<file path="config.mk">
export PLATFORM = asap7
export DESIGN_NAME = atm_controller_fsm
export DESIGN_NICKNAME = d
export VERILOG_FILES = /design/src/rtl/atm_controller_fsm_pkg.sv /design/src/rtl/atm_pin_attempt_ctr.sv /design/src/rtl/atm_controller_fsm.sv
export SDC_FILE = /design/constraint.sdc
export NUM_CORES = 1
export LEC_CHECK = 0
export ABC_AREA = 1
export BUFFER_PORTS_ARGS = -buffer_cell BUFx2_ASAP7_75t_R
export CAP_MARGIN = 10
export CORE_MARGIN = 1
export CORE_UTILIZATION = 54
export CORNER = BC
export DETAILED_ROUTE_END_ITERATION = 6
export GPL_TIMING_DRIVEN = 0
export PLACE_DENSITY = 0.85
export SKIP_CTS_REPAIR_TIMING = 1
export SYNTH_ARGS = -nofsm -noshare
export SYNTH_HDL_FRONTEND = slang
export SYNTH_SLANG_ARGS = --single-unit
</file>
<file path="constraint.sdc">
# times in ps, capacitances in fF
create_clock -name clk -period 280 [get_ports clk]
set_input_delay 84 -clock clk [delete_from_list [all_inputs] [get_ports clk]]
set_output_delay 84 -clock clk [all_outputs]
set_load 5 [all_outputs]
</file>
<file path="src/rtl/atm_controller_fsm_pkg.sv">
// -----------------------------------------------------------------------------
// atm_controller_fsm_pkg
// Shared definitions for the ATM session controller: the 3-bit state
// encoding seen on the 'state' output and the default authentication limits.
// -----------------------------------------------------------------------------
package atm_controller_fsm_pkg;

   // Default number of PIN_ENTRY cycles without a verdict that count as one
   // failed attempt, and the number of failed attempts that lock the terminal.
   localparam int DEF_PIN_TIMEOUT  = 4;
   localparam int DEF_MAX_ATTEMPTS = 3;

   // Encodings are visible to the display logic, so they are fixed
   // explicitly. Code 7 is unused and recovers to IDLE.
   typedef enum logic [2:0] {
      ST_IDLE      = 3'd0,
      ST_PIN_ENTRY = 3'd1,
      ST_MENU      = 3'd2,
      ST_BALANCE   = 3'd3,
      ST_WITHDRAW  = 3'd4,
      ST_DISPENSE  = 3'd5,
      ST_FROZEN    = 3'd6
   } state_t;

   // True for states that belong to an authenticated session.
   function automatic logic is_authenticated(input state_t st);
      return (st == ST_MENU) || (st == ST_BALANCE) ||
             (st == ST_WITHDRAW) || (st == ST_DISPENSE);
   endfunction

endpackage

</file>
<file path="src/rtl/atm_pin_attempt_ctr.sv">
// -----------------------------------------------------------------------------
// atm_pin_attempt_ctr
// Timeout and failed-attempt counters for PIN entry. Every PIN_TIMEOUT cycles
// spent in PIN_ENTRY without correct_pin count as one failed attempt; the
// attempt that reaches MAX_ATTEMPTS raises a single-cycle lockout request.
//
// Ports:
//   clk           in  system clock, rising edge
//   reset         in  asynchronous, active-high reset
//   in_pin_entry  in  controller is currently in PIN_ENTRY
//   clear         in  start of a new session (card accepted in IDLE)
//   correct_pin   in  upstream PIN-verified strobe
//   lockout       out final failed attempt occurs on this edge
// -----------------------------------------------------------------------------
module atm_pin_attempt_ctr
   import atm_controller_fsm_pkg::*;
#(
   parameter int PIN_TIMEOUT  = DEF_PIN_TIMEOUT,
   parameter int MAX_ATTEMPTS = DEF_MAX_ATTEMPTS
) (
   input  logic clk,
   input  logic reset,
   input  logic in_pin_entry,
   input  logic clear,
   input  logic correct_pin,
   output logic lockout
);

   localparam int TW = (PIN_TIMEOUT > 1) ? $clog2(PIN_TIMEOUT) : 1;
   localparam int AW = $clog2(MAX_ATTEMPTS + 1);

   localparam logic [TW-1:0] TMO_LAST = TW'(PIN_TIMEOUT - 1);
   localparam logic [AW-1:0] ATT_LAST = AW'(MAX_ATTEMPTS - 1);
   localparam logic [AW-1:0] ATT_MAX  = AW'(MAX_ATTEMPTS);

   logic [TW-1:0] tmo_cnt;
   logic [AW-1:0] att_cnt;
   logic          timeout_hit;

   // A verdict on the same edge as the timeout cancels the failed attempt.
   assign timeout_hit = in_pin_entry && !correct_pin && (tmo_cnt == TMO_LAST);
   assign lockout     = timeout_hit && (att_cnt == ATT_LAST);

   // NOTE: sequential state uses non-blocking assignments so every register
   // samples pre-edge values regardless of statement order.
   always_ff @(posedge clk or posedge reset) begin
      if (reset) begin
         tmo_cnt <= '0;
         att_cnt <= '0;
      end else if (clear || (in_pin_entry && correct_pin)) begin
         tmo_cnt <= '0;
         att_cnt <= '0;
      end else if (in_pin_entry) begin
         if (timeout_hit) begin
            tmo_cnt <= '0;
            // Saturate rather than wrap.
            if (att_cnt != ATT_MAX) begin
               att_cnt <= att_cnt + 1'b1;
            end
         end else begin
            tmo_cnt <= tmo_cnt + 1'b1;
         end
      end
   end

endmodule

</file>
<file path="src/rtl/atm_controller_fsm.sv">
// -----------------------------------------------------------------------------
// atm_controller_fsm
// Moore control FSM for an ATM session: card insertion, PIN authentication,
// menu, balance enquiry, withdrawal and dispense, with terminal lock after
// repeated failed authentication.
//
// Ports:
//   clk             in   system clock, rising edge
//   reset           in   asynchronous, active-high reset
//   insert_card     in   card-inserted request
//   pin_input[15:0] in   keyed PIN value (verified upstream; unused here)
//   correct_pin     in   upstream PIN-verified strobe
//   balance_check   in   menu request: balance enquiry
//   withdraw        in   menu request: withdrawal
//   print_balance   in   print-receipt request
//   amount_entered  in   withdrawal amount confirmed
//   cash_eject      in   cash taken / dispenser done
//   exit            in   cancel / end session
//   state[2:0]      out  current state encoding
//   auth_success    out  session authenticated
//   freeze          out  terminal locked
// -----------------------------------------------------------------------------
module atm_controller_fsm
   import atm_controller_fsm_pkg::*;
#(
   parameter int PIN_TIMEOUT  = DEF_PIN_TIMEOUT,
   parameter int MAX_ATTEMPTS = DEF_MAX_ATTEMPTS
) (
   input  logic        clk,
   input  logic        reset,
   input  logic        insert_card,
   input  logic [15:0] pin_input,
   input  logic        correct_pin,
   input  logic        balance_check,
   input  logic        withdraw,
   input  logic        print_balance,
   input  logic        amount_entered,
   input  logic        cash_eject,
   input  logic        exit,
   output logic [2:0]  state,
   output logic        auth_success,
   output logic        freeze
);

   state_t cur_state;
   state_t nxt_state;
   logic   lockout;
   logic   session_start;
   logic   pin_unused;

   // The PIN value is checked upstream; only the verdict matters here.
   assign pin_unused = ^pin_input;

   assign session_start = (cur_state == ST_IDLE) && insert_card;

   atm_pin_attempt_ctr #(
      .PIN_TIMEOUT  (PIN_TIMEOUT),
      .MAX_ATTEMPTS (MAX_ATTEMPTS)
   ) u_attempt_ctr (
      .clk          (clk),
      .reset        (reset),
      .in_pin_entry (cur_state == ST_PIN_ENTRY),
      .clear        (session_start),
      .correct_pin  (correct_pin),
      .lockout      (lockout)
   );

   // State register.
   always_ff @(posedge clk or posedge reset) begin
      if (reset) begin
         cur_state <= ST_IDLE;
      end else begin
         cur_state <= nxt_state;
      end
   end

   // Next-state logic. Within each state the if/else chain encodes request
   // priority.
   always_comb begin
      // NOTE: default assignment first so no path leaves nxt_state unassigned
      // (which would infer a latch).
      nxt_state = cur_state;
      case (cur_state)
         ST_IDLE: begin
            if (insert_card) nxt_state = ST_PIN_ENTRY;
         end
         ST_PIN_ENTRY: begin
            // A lockout cannot be dodged by cancelling on the same edge.
            if (correct_pin)  nxt_state = ST_MENU;
            else if (lockout) nxt_state = ST_FROZEN;
            else if (exit)    nxt_state = ST_IDLE;
         end
         ST_MENU: begin
            if (exit)               nxt_state = ST_IDLE;
            else if (withdraw)      nxt_state = ST_WITHDRAW;
            else if (balance_check) nxt_state = ST_BALANCE;
         end
         ST_BALANCE: begin
            if (exit)               nxt_state = ST_IDLE;
            else if (print_balance) nxt_state = ST_MENU;
         end
         ST_WITHDRAW: begin
            if (exit)                nxt_state = ST_IDLE;
            else if (amount_entered) nxt_state = ST_DISPENSE;
         end
         ST_DISPENSE: begin
            if (cash_eject || exit) nxt_state = ST_IDLE;
         end
         ST_FROZEN: begin
            nxt_state = ST_FROZEN;
         end
         default: begin
            nxt_state = ST_IDLE;
         end
      endcase
   end

   // Output decode of the registered state only.
   always_comb begin
      state        = cur_state;
      auth_success = is_authenticated(cur_state);
      freeze       = (cur_state == ST_FROZEN);
   end

endmodule

</file>
Word level (Yosys, flattened, before mapping). Index checks and enable logic that the tools add are counted.

Add/sub/neg operators: 2. Equal/unequal tests: 15. Multiplexer cells: 20. Reductions and logical operators: 17.

Operators by type and width (number): $mux W3 (12); $pmux W3 S7 (1); $mux W2 (7); $eq A3 B3 Y1 const B (3); $ne A4 B4 Y1 const B (2); $eq A3 B2 Y1 const B (2); $ne A2 B2 Y1 const B (3); $ne A3 B3 Y1 const B (2); $reduce_and A6 Y1 (1); $reduce_bool A2 Y1 (3); $logic_and A1 B1 Y1 (5); $logic_or A1 B1 Y1 (5); $add A2 B1 Y2 const B (2); $eq A2 B2 Y1 const B (2); $eq A3 B1 Y1 const B (1); $logic_not A3 Y1 (1); $reduce_and A3 Y1 (1); $logic_not A1 Y1 (1).

Flip-flop bits (word level): 7. Input bits: 26. Output and inout bits: 5. Logic and storage cells: 57.

Longest topological paths before layout. Gate-level depths: netlist of run 1.

Depth after elaboration: 7. Mapped depth: 9.

Hierarchy. A second synthesis of run 1 with hierarchy kept.

Cells, all modules: 93. Area total of the unflattened synthesis: 11.547 µm².

By module, submodules not included: atm_controller_fsm (times used 1, cells each 63, area each 7.305 µm²); atm_pin_attempt_ctr (times used 1, cells each 30, area each 4.243 µm²).

Worst setup path before layout of run 1. No wires, ideal clock.

Path type: input to register. From: input port exit. To: register cur_state[0], in the netlist state[0]. Library setup time: 14.9 ps. Arrival: 180.1 ps. Slack: 85.0 ps. Cell stages on the path: 7. Path through: BUFx3 NOR2x1 NAND3x1 OAI21x1 NOR2x1 NAND3x1 NAND2x2.

Longest elaborated chain between the ends: 3.

Ends and longest elaborated chain: start, declared (line atm_controller_fsm.sv:39) `input logic exit,`; $logic_or A1 B1 Y1 (line atm_controller_fsm.sv:107) `if (cash_eject || exit) nxt_state = ST_IDLE;`; $ne A2 B2 Y1 (no line); $reduce_and A6 Y1 (no line); end signal, assigned (line atm_controller_fsm.sv:73) `cur_state <= nxt_state;`; end, declared (line atm_controller_fsm.sv:45) `state_t cur_state;`.

Parallel ways exist; a longest one is shown, timed or not. A chain may end at the register's enable or synchronous reset.

Final worst setup path of run 1.
From: register cur_state[2], in the netlist state[2]. To: output port freeze.

Longest elaborated chain between the ends: 1.

Ends and longest elaborated chain: $eq A3 B3 Y1 (line atm_controller_fsm.sv:122) `freeze = (cur_state == ST_FROZEN);`; end, declared (line atm_controller_fsm.sv:42) `output logic freeze`.

Every way passes these cells.

==> impl_metrics.tcl, run 1 <==
set metrics [dict create \
    clock_sinks 7 \
    ys_seq_area_share_pct 23.21 \
    nets 141 \
    status "completed" \
    cts_tree "done" \
    crit_arrival_ps 146 \
    ant_nets 0 \
    dp_hpwl_um 159.9 \
    period_needed_ps 229.8 \
    ys_ff_latch 7 \
    wirelength_um 178 \
    pwr-share-comb_pct 73.1 \
    grt_first_pass_wirelength_um 302 \
    ioPinCount 31 \
    crit_required_ps 196 \
    max_slew_margin_pct 87.12 \
    slowest_delay_ps 48 \
    r2r_slack_ps 106 \
    finalSetupTns_ps 0 \
    fin_crit_sh_pct 82.07 \
    whs_endpoint "u_attempt_ctr.att_cnt[1]" \
    first_pass_iters 2 \
    syn_inst 91 \
    ys_warn_count 1 \
    hp-class "reg2reg" \
    power.share.clock_pct 9.1 \
    dieArea_um2 43.56 \
    grt_remaining_overflow 0 \
    gr-usage-all-layers_pct 5.703 \
    worst_pin_slew_ps 41.23 \
    ir_worst_vdd_mv 8.482 \
    yosys.area.top_type_share_pct 23.21 \
    die_w_um 6.600 \
    die_h_um 6.600 \
    path_clk_slew_ps 10 \
    hold_viol 0 \
    crit_chain "BUFx12f > INVx11 > AND3x1 > BUFx2" \
    cp_slowest_cell "DFFASRHQNx1" \
    synth-simple-area-share_pct 41.84 \
    clock_latency_ps 27 \
    core_um2 19.60 \
    r2r_cells 8 \
    netlist_area_um2 11.43 \
    viasPerCell 5.171 \
    min_from "u_attempt_ctr.att_cnt[1]" \
    syn_area_per_cell_um2 0.1256 \
    grt_max_degree 8 \
    htreeDepth 1 \
    place.gp.congestion 0.4702 \
    dr_total_vias 755 \
    rows 16 \
    fin_area_um2 13.87 \
    synth_compound_area_share_pct 16.71 \
    p_int_w 0.0001734 \
    portBuffers 13 \
    area_growth_syn_to_layout_pct 21.30 \
    clock.fmax_ghz 4.352 \
    synth_comb_area_leader "simple AND/OR/NAND/NOR gates" \
    grt_pass1_vias 722 \
    p_switching_w 0.0001817 \
    cts_inserted_buffers 3 \
    ys.flop_type "DFFASRHQNx1" \
    drc_errors 0 \
    grt_use_m3_pct 11.60 \
    initial_core_util_pct 58.33 \
    synth_top_area_cell "DFFASRHQNx1" \
    slew_violations 0 \
    p_leak_nw 7.968 \
    ys_types 27 \
    startpoint_type "flip-flop" \
    r2r_end "state[0]" \
    seq_power_share_pct 17.8 \
    clockRootBuffer "BUFx2" \
    grt_util_m2_pct 11.45 \
    worstHoldPathCells 1 \
    path_max_fanout 7 \
    worstReg2RegStart "state[2]" \
    post_synth_xor_area_fraction_pct 1.403 \
    top_usage_layer "M3" \
    clock_skew_ps 1.220 \
    clock_path_buffers 2 \
    setup.worst_path.class "reg2out" \
    setup_viol 0 \
    n_antenna_cell 0 \
    p_per_area_mw_per_mm2 25610 \
    post_drt_wl_per_cell_um 1.219 \
    grt_setup_unrepaired "false" \
    synth_area_leaders "DFFASRHQNx1, NAND3x1, NOR2x1" \
    sw_frac_of_total_pct 51.18 \
    synthAdderAreaFrac_pct 0 \
    drv_cap 0 \
    drive_gt1_share_pct 37.72 \
    first_iter_violations 9 \
    gr-usage-m4_pct 2.255 \
    fill_cells 114 \
    dpl-instance-area_um2 13.57 \
    crit_path_end_kind "output pin" \
    postSynth.asyncResetShare_pct 100.0 \
]
## cells in the mapped netlist (2+ instances only)
cell type / n
NAND3x2: 2
AO21x1: 2
OAI21x1: 7
AOI21x1: 3
AND4x1: 2
DFFASRHQNx1: 7
NAND3x1: 6
NOR2x1: 11
INVx1: 17
AOI211x1: 2
OR2x2: 4
INVx2: 2
NAND2x2: 5
NOR2x2: 2
NAND2x1: 6
BUFx6f: 2
## placed cells by master (no fill, tap or decap), types with 3 or more instances in the layout
cell,instances
NOR2x1,11
AOI21x1,3
TIEHIx1,7
OR2x2,4
NAND2x2,5
OAI21x1,7
NAND3x1,6
DFFASRHQNx1,7
INVx1,17
NAND2x1,6
BUFx2,17
## how the worst max path moves through the flow
stage | from | to | slack [ps] | cells after the start
floorplan | exit | state[0] | 85 | 7
global placement | exit | state[0] | 79 | 7
detailed placement | exit | state[2] | 74 | 7
CTS | state[2] | freeze | 51 | 4
global route | state[2] | freeze | 47 | 4
finish | state[2] | freeze | 50 | 4
## power by group through the flow
stage	logic (W)	clock network, W	registers (W)
6_report	0.000260	0.0000322	0.0000632
5_1_grt	0.000271	0.0000338	0.0000638
4_1_cts	0.000261	0.0000325	0.0000634
3_5_place_dp	0.000261	0	0.0000642
3_3_place_gp	0.000258	0	0.0000631
2_1_floorplan	0.000232	0	0.0000626
## routing by layer
layer,up-vias,routed length (um)
M1,314,-
M2,399,65
M3,31,90
M4,11,12
M5,0,9
M6,0,0
M7,-,0
## critical path, delay by kind of cell (launching register included)
kind	cells	cell delay, ps
buffers and inverters	3	48
flip-flops	1	48
AND/OR/NAND/NOR	1	19
## logic make-up after synthesis
family                    Yosys count
xor gates and xnor gates            1
and+or+nand+nor                    40
AOI/OAI and AO/OA                  16
other                               1
DFF                                 7
buffers and inverters              26
## final cells by class
class / instances / area [um^2] / share of cell area, %
multi-input cells: 57 / 6.853 / 49.42
flip-flops and latches: 7 / 2.654 / 19.14
inverters: 22 / 1.239 / 8.938
repair buffers: 13 / 0.9477 / 6.835
well taps: 32 / 0.9331 / 6.730
plain buffers: 4 / 0.6415 / 4.627
tie cells: 7 / 0.3062 / 2.208
clock buffers: 4 / 0.2916 / 2.103
## registers in the layout, indices dropped and copies added, names as in the netlist
signal and count:
state 3, u_attempt_ctr.tmo_cnt 2, u_attempt_ctr.att_cnt 2
## metrics by stage
step	total power [W]	setup WS (ps)	hold WS, ps	util (%)	std cells
2_1_floorplan	0.0002950	85.00	41.99	-	97
6_report	0.0003551	50.21	44.14	70.76	146
3_5_place_dp	0.0003247	74.36	43.94	69.27	142
5_1_grt	0.0003685	46.72	44.78	70.76	146
3_3_place_gp	0.0003214	78.62	43.24	69.27	142
4_1_cts	0.0003573	50.52	43.79	70.76	146
Power figures use the tool's default switching activity.
==> run 2, diff against run 1 <==
- CORE_UTILIZATION: 54 -> 46
- PLACE_DENSITY: 0.85 -> 0.77
- clock period: 280 -> 210 ps (I/O delays scaled with it)
==> run 2 against run 1 <==
  * Cell area increased by 0.74%
  * Via count is 2.9% higher
  * Register-to-register slack got worse by 69 ps
  * Combinational power increased by 33%
  * Die area grew 12%
  * Wire length decreased by 2.2%
  * Final cell count grew 2.7%
  * Clock skew about the same
  * Clock power increased by 35%
  * Critical endpoint unchanged
==> impl_metrics.tcl, run 2 (synthesis results as in run 1) <==
set metrics [dict create \
    status "completed" \
    first_iter_violations 27 \
    first_pass_iters 3 \
    ir_worst_vdd_mv 13.97 \
    slowest_delay_ps 42 \
    drv_cap 0 \
    period_needed_ps 206.1 \
    worst_pin_slew_ps 41.40 \
    layout.area.seq_um2 2.654 \
    setup.worst_path.class "reg2out" \
    clock_sinks 7 \
    hp-class "in2async" \
    fin_crit_sh_pct 98.15 \
    cp_slowest_cell "DFFASRHQNx1" \
    crit_buf_inv 3 \
    layout_setup_ws_ps 3.881 \
    dp_slack_ps 28.73 \
    p_per_area_mw_per_mm2 33810 \
    grt_remaining_overflow 0 \
    clock_skew_ps 1.214 \
    p_switching_w 0.0002415 \
    rows 18 \
    dp_hpwl_um 156.7 \
    fill_cells 149 \
    largest_reg_flops 3 \
    ioPinCount 31 \
    core_um2 23.88 \
    grt_first_pass_wirelength_um 321 \
    startpoint_type "flip-flop" \
    crit_required_ps 147 \
    final_common_cell "INVx1" \
    clock_latency_ps 27 \
    dr_wl_m3_um 84 \
    nets 141 \
    place.gp.congestion 0.4573 \
    grt_max_degree 8 \
    fin_util_pct 58.49 \
    die_h_um 6.984 \
    ant_nets 0 \
    crit_path_end_kind "output pin" \
    clockRootBuffer "BUFx2" \
    power.share.clock_pct 9.2 \
    gr-usage-all-layers_pct 4.954 \
    htreeDepth 1 \
    n_antenna_cell 0 \
    slew_violations 0 \
    p_leak_nw 7.967 \
    initial_core_util_pct 47.86 \
    drc_errors 0 \
    max_slew_margin_pct 87.06 \
    viasPerCell 5.180 \
    path_clk_slew_ps 11 \
    cts_inserted_buffers 3 \
    clock.fmax_ghz 4.852 \
    multi_input_area_um2 6.853 \
    dieArea_um2 48.78 \
    clock_path_buffers 2 \
    crit_family "buffers and inverters" \
    seq_power_share_pct 17.5 \
    grt_setup_unrepaired "false" \
    crit_arrival_ps 143 \
    path_max_fanout 7 \
    wirelength_um 174 \
    cts_tree "done" \
    sw_frac_of_total_pct 51.12 \
    fin_hold_ws_ps 42.24 \
    portBuffers 13 \
    dr_total_vias 777 \
    pwr-share-comb_pct 73.2 \
    wl_m4_um 11 \
    die_w_um 6.984 \
    p_int_w 0.0002308 \
    drt-m2-wl_um 67 \
    crit_chain "BUFx12 > INVx11 > AND3x1 > BUFx3" \
    drive_gt1_share_pct 37.72 \
    fin_area_um2 13.97 \
    setup_viol 0 \
    grt_pass1_vias 826 \
    final_cell_mix "INVx1, BUFx2, NOR2x1" \
    finalSetupTns_ps 0 \
    hold_viol 0 \
    dpl-instance-area_um2 13.69 \
    area_growth_syn_to_layout_pct 22.19 \
    post_drt_wl_per_cell_um 1.160 \
]
run 2: changes by cell type in the layout (fill, tap and decap cells not counted):
cell	previous run	this run
BUFx2	17	16
BUFx3	1	2
BUFx12	0	1
BUFx12f	1	0
run 2: path summary, 6_finish.rpt:
kind / cells after the start / slack [ps] / start / end
min reg2reg: 1 / 44 / u_attempt_ctr.att_cnt[1] / u_attempt_ctr.att_cnt[1]
min in group clk: 1 / 44 / u_attempt_ctr.att_cnt[1] / u_attempt_ctr.att_cnt[1]
min: 2 / 42 / reset / state[0]
max reg2reg: 8 / 37 / state[2] / state[0]
max in group asynchronous: 2 / 158 / reset / state[2]
max: 4 / 4 / state[2] / freeze
run 2: area by class of cell:
cell class	instances	area share (%)
multi-input combinational	57	49.06
sequential	7	19.00
inverter	22	8.873
tap	36	7.516
timing repair buffer	13	6.889
buffer	4	4.384
tie	7	2.192
clock buffer	4	2.088
run 2: through the flow:
| stage | instances | total power, W |
|---|---|---|
| after floorplan | 97 | 0.0003934 |
| after global placement | 146 | 0.0004288 |
| after detailed placement | 146 | 0.0004330 |
| after CTS | 150 | 0.0004765 |
| after global routing | 150 | 0.0004908 |
| final | 150 | 0.0004723 |
run 2: routing by layer:
layer	vias to the layer above	GRT usage (%)	share of wire (%)
M2	425	10.51	39
M7	-	0	0
M4	12	2.359	6.3
M5	0	2.067	5.7
M6	0	0	0
M3	26	9.441	48
M1	314	-	-
run 2: power groups by stage:
| stage | combinational, W | clock [W] | sequential (W) |
|---|---|---|---|
| floorplan | 0.000310 | 0 | 0.0000835 |
| global placement | 0.000345 | 0 | 0.0000842 |
| detailed placement | 0.000348 | 0 | 0.0000850 |
| CTS | 0.000349 | 0.0000437 | 0.0000841 |
| global route | 0.000361 | 0.0000461 | 0.0000839 |
| finish | 0.000346 | 0.0000435 | 0.0000829 |
run 2: worst register-to-register path, stage by stage (launching register included):
cell,delay [ps]
DFFASRHQNx1,42
BUFx12,24
INVx11,10
NOR2x2,14
NAND3x2,16
OAI21x1,13
NOR2x1,17
NAND3x1,13
NAND2x2,9
==> run 3, diff against run 2 <==
- BUFFER_PORTS_ARGS: -buffer_cell BUFx2_ASAP7_75t_R -> not set
- CORE_UTILIZATION: 46 -> 55
- DONT_BUFFER_PORTS: not set -> 1
- PLACE_DENSITY: 0.77 -> 0.76
==> run 3 against run 2 <==
  * Wire length decreased by 6.3%
  * Utilization increased by 8.2 points
  * Flip-flop and latch count unchanged
  * Sequential power increased by 1%
  * Clock skew increased by 0.25 ps
  * Cell area decreased by 7.5%
  * Largest cell class unchanged
==> impl_metrics.tcl, run 3 (synthesis results as in run 1) <==
set metrics [dict create \
    clock_sinks 7 \
    cp_slowest_cell "DFFASRHQNx1" \
    period_needed_ps 203.4 \
    status "completed" \
    slowest_delay_ps 47 \
    layout_setup_ws_ps 6.585 \
    dieArea_um2 43.01 \
    area_growth_syn_to_layout_pct 13.01 \
    n_antenna_cell 0 \
    wirelength_um 163 \
    core_um2 19.36 \
    largest_reg_flops 3 \
    dp_slack_ps 29.89 \
    final_cells 133 \
    path_clk_slew_ps 11 \
    clock_path_buffers 2 \
    grt_setup_unrepaired "false" \
    rows 16 \
    crit_chain "BUFx12f > INVx11 > AND3x1" \
    viasPerCell 5.105 \
    finalSetupTns_ps 0 \
    crit_required_ps 147 \
    clockRootBuffer "BUFx2" \
    initial_core_util_pct 59.04 \
    grt_pass1_vias 663 \
    placed_cells 129 \
    fill_cells 124 \
    startpoint_type "flip-flop" \
    clock_latency_ps 27 \
    path_max_fanout 7 \
    dp_hpwl_um 145.5 \
    slew_violations 0 \
    p_per_area_mw_per_mm2 35020 \
    gr-usage-all-layers_pct 5.374 \
    layout.area.seq_um2 2.654 \
    grt_max_degree 8 \
    clock.fmax_ghz 4.916 \
    ant_nets 0 \
    grt_first_pass_wirelength_um 280 \
    crit_buf_inv 2 \
    drc_errors 0 \
    power.total_w 0.0004524 \
    dr_total_vias 679 \
    multi_input_area_um2 6.853 \
    max_slew_margin_pct 86.85 \
    cts_inserted_buffers 3 \
    portBuffers 0 \
    hp-class "in2async" \
    ir_worst_vdd_mv 12.98 \
    final_common_cell "INVx1" \
    die_w_um 6.558 \
    cts_tree "done" \
    final_cell_mix "INVx1, NOR2x1, OAI21x1, DFFASRHQNx1, TIEHIx1" \
    crit_path_end_kind "output pin" \
    place.gp.congestion 0.4758 \
    setup_viol 0 \
    first_pass_iters 2 \
    worst_pin_slew_ps 42.08 \
    drive_gt1_share_pct 29.70 \
    p_leak_nw 7.353 \
    crit_arrival_ps 140 \
    nets 128 \
    htreeDepth 1 \
    clock_skew_ps 1.465 \
    die_h_um 6.558 \
    crit_family "flip-flops" \
    setup.worst_path.class "reg2out" \
    hold_viol 0 \
    first_iter_violations 2 \
    grt_remaining_overflow 0 \
    fin_crit_sh_pct 96.86 \
    drv_cap 0 \
    post_drt_wl_per_cell_um 1.226 \
    ioPinCount 31 \
]
## run 3: changes by cell type in the layout (fill, tap and decap cells not counted)
cell,previous run,this run
BUFx2,16,4
BUFx12,1,0
BUFx12f,0,1
BUFx3,2,1
## run 3: path summary, 6_finish.rpt
path                                          start                       end  slack [ps]  cells after the start
max in group asynchronous                     reset                  state[0]         170                      1
min                                           reset  u_attempt_ctr.tmo_cnt[1]          30                      1
min in group clk           u_attempt_ctr.att_cnt[1]  u_attempt_ctr.att_cnt[1]          44                      1
max reg2reg                                state[2]                  state[0]          34                      8
max                                        state[2]                    freeze           7                      3
min reg2reg                u_attempt_ctr.att_cnt[1]  u_attempt_ctr.att_cnt[1]          44                      1
## run 3: layer usage
layer	wire (um)	up-vias	track usage, %
M3	76	38	9.955
M1	-	288	-
M6	0	0	0
M5	12	0	3.347
M7	0	-	0
M4	13	11	2.673
M2	61	342	10.59
## run 3: report_power, final
| group | internal [W] | switching, W | total, W |
|---|---|---|---|
| clock | 0.0000251 | 0.0000183 | 0.0000434 |
| combinational | 0.000123 | 0.000203 | 0.000325 |
| sequential | 0.0000698 | 0.0000140 | 0.0000838 |
## run 3: per-stage QoR
step	cell area, um^2	hold WS (ps)	util, %
after floorplan	11.69	41.99	-
after global placement	12.63	43.96	65.21
after detailed placement	12.63	43.93	65.21
after CTS	12.92	30.63	66.72
after global routing	12.92	30.23	66.72
final	12.92	30.47	66.72
## run 3: cell type report
cell class,instances,share of cell area (%)
Multi-Input combinational cell,57,53.05
Sequential cell,7,20.54
Inverter,22,9.594
Tap cell,32,7.223
Buffer,4,4.966
Tie cell,7,2.370
Clock buffer,4,2.257
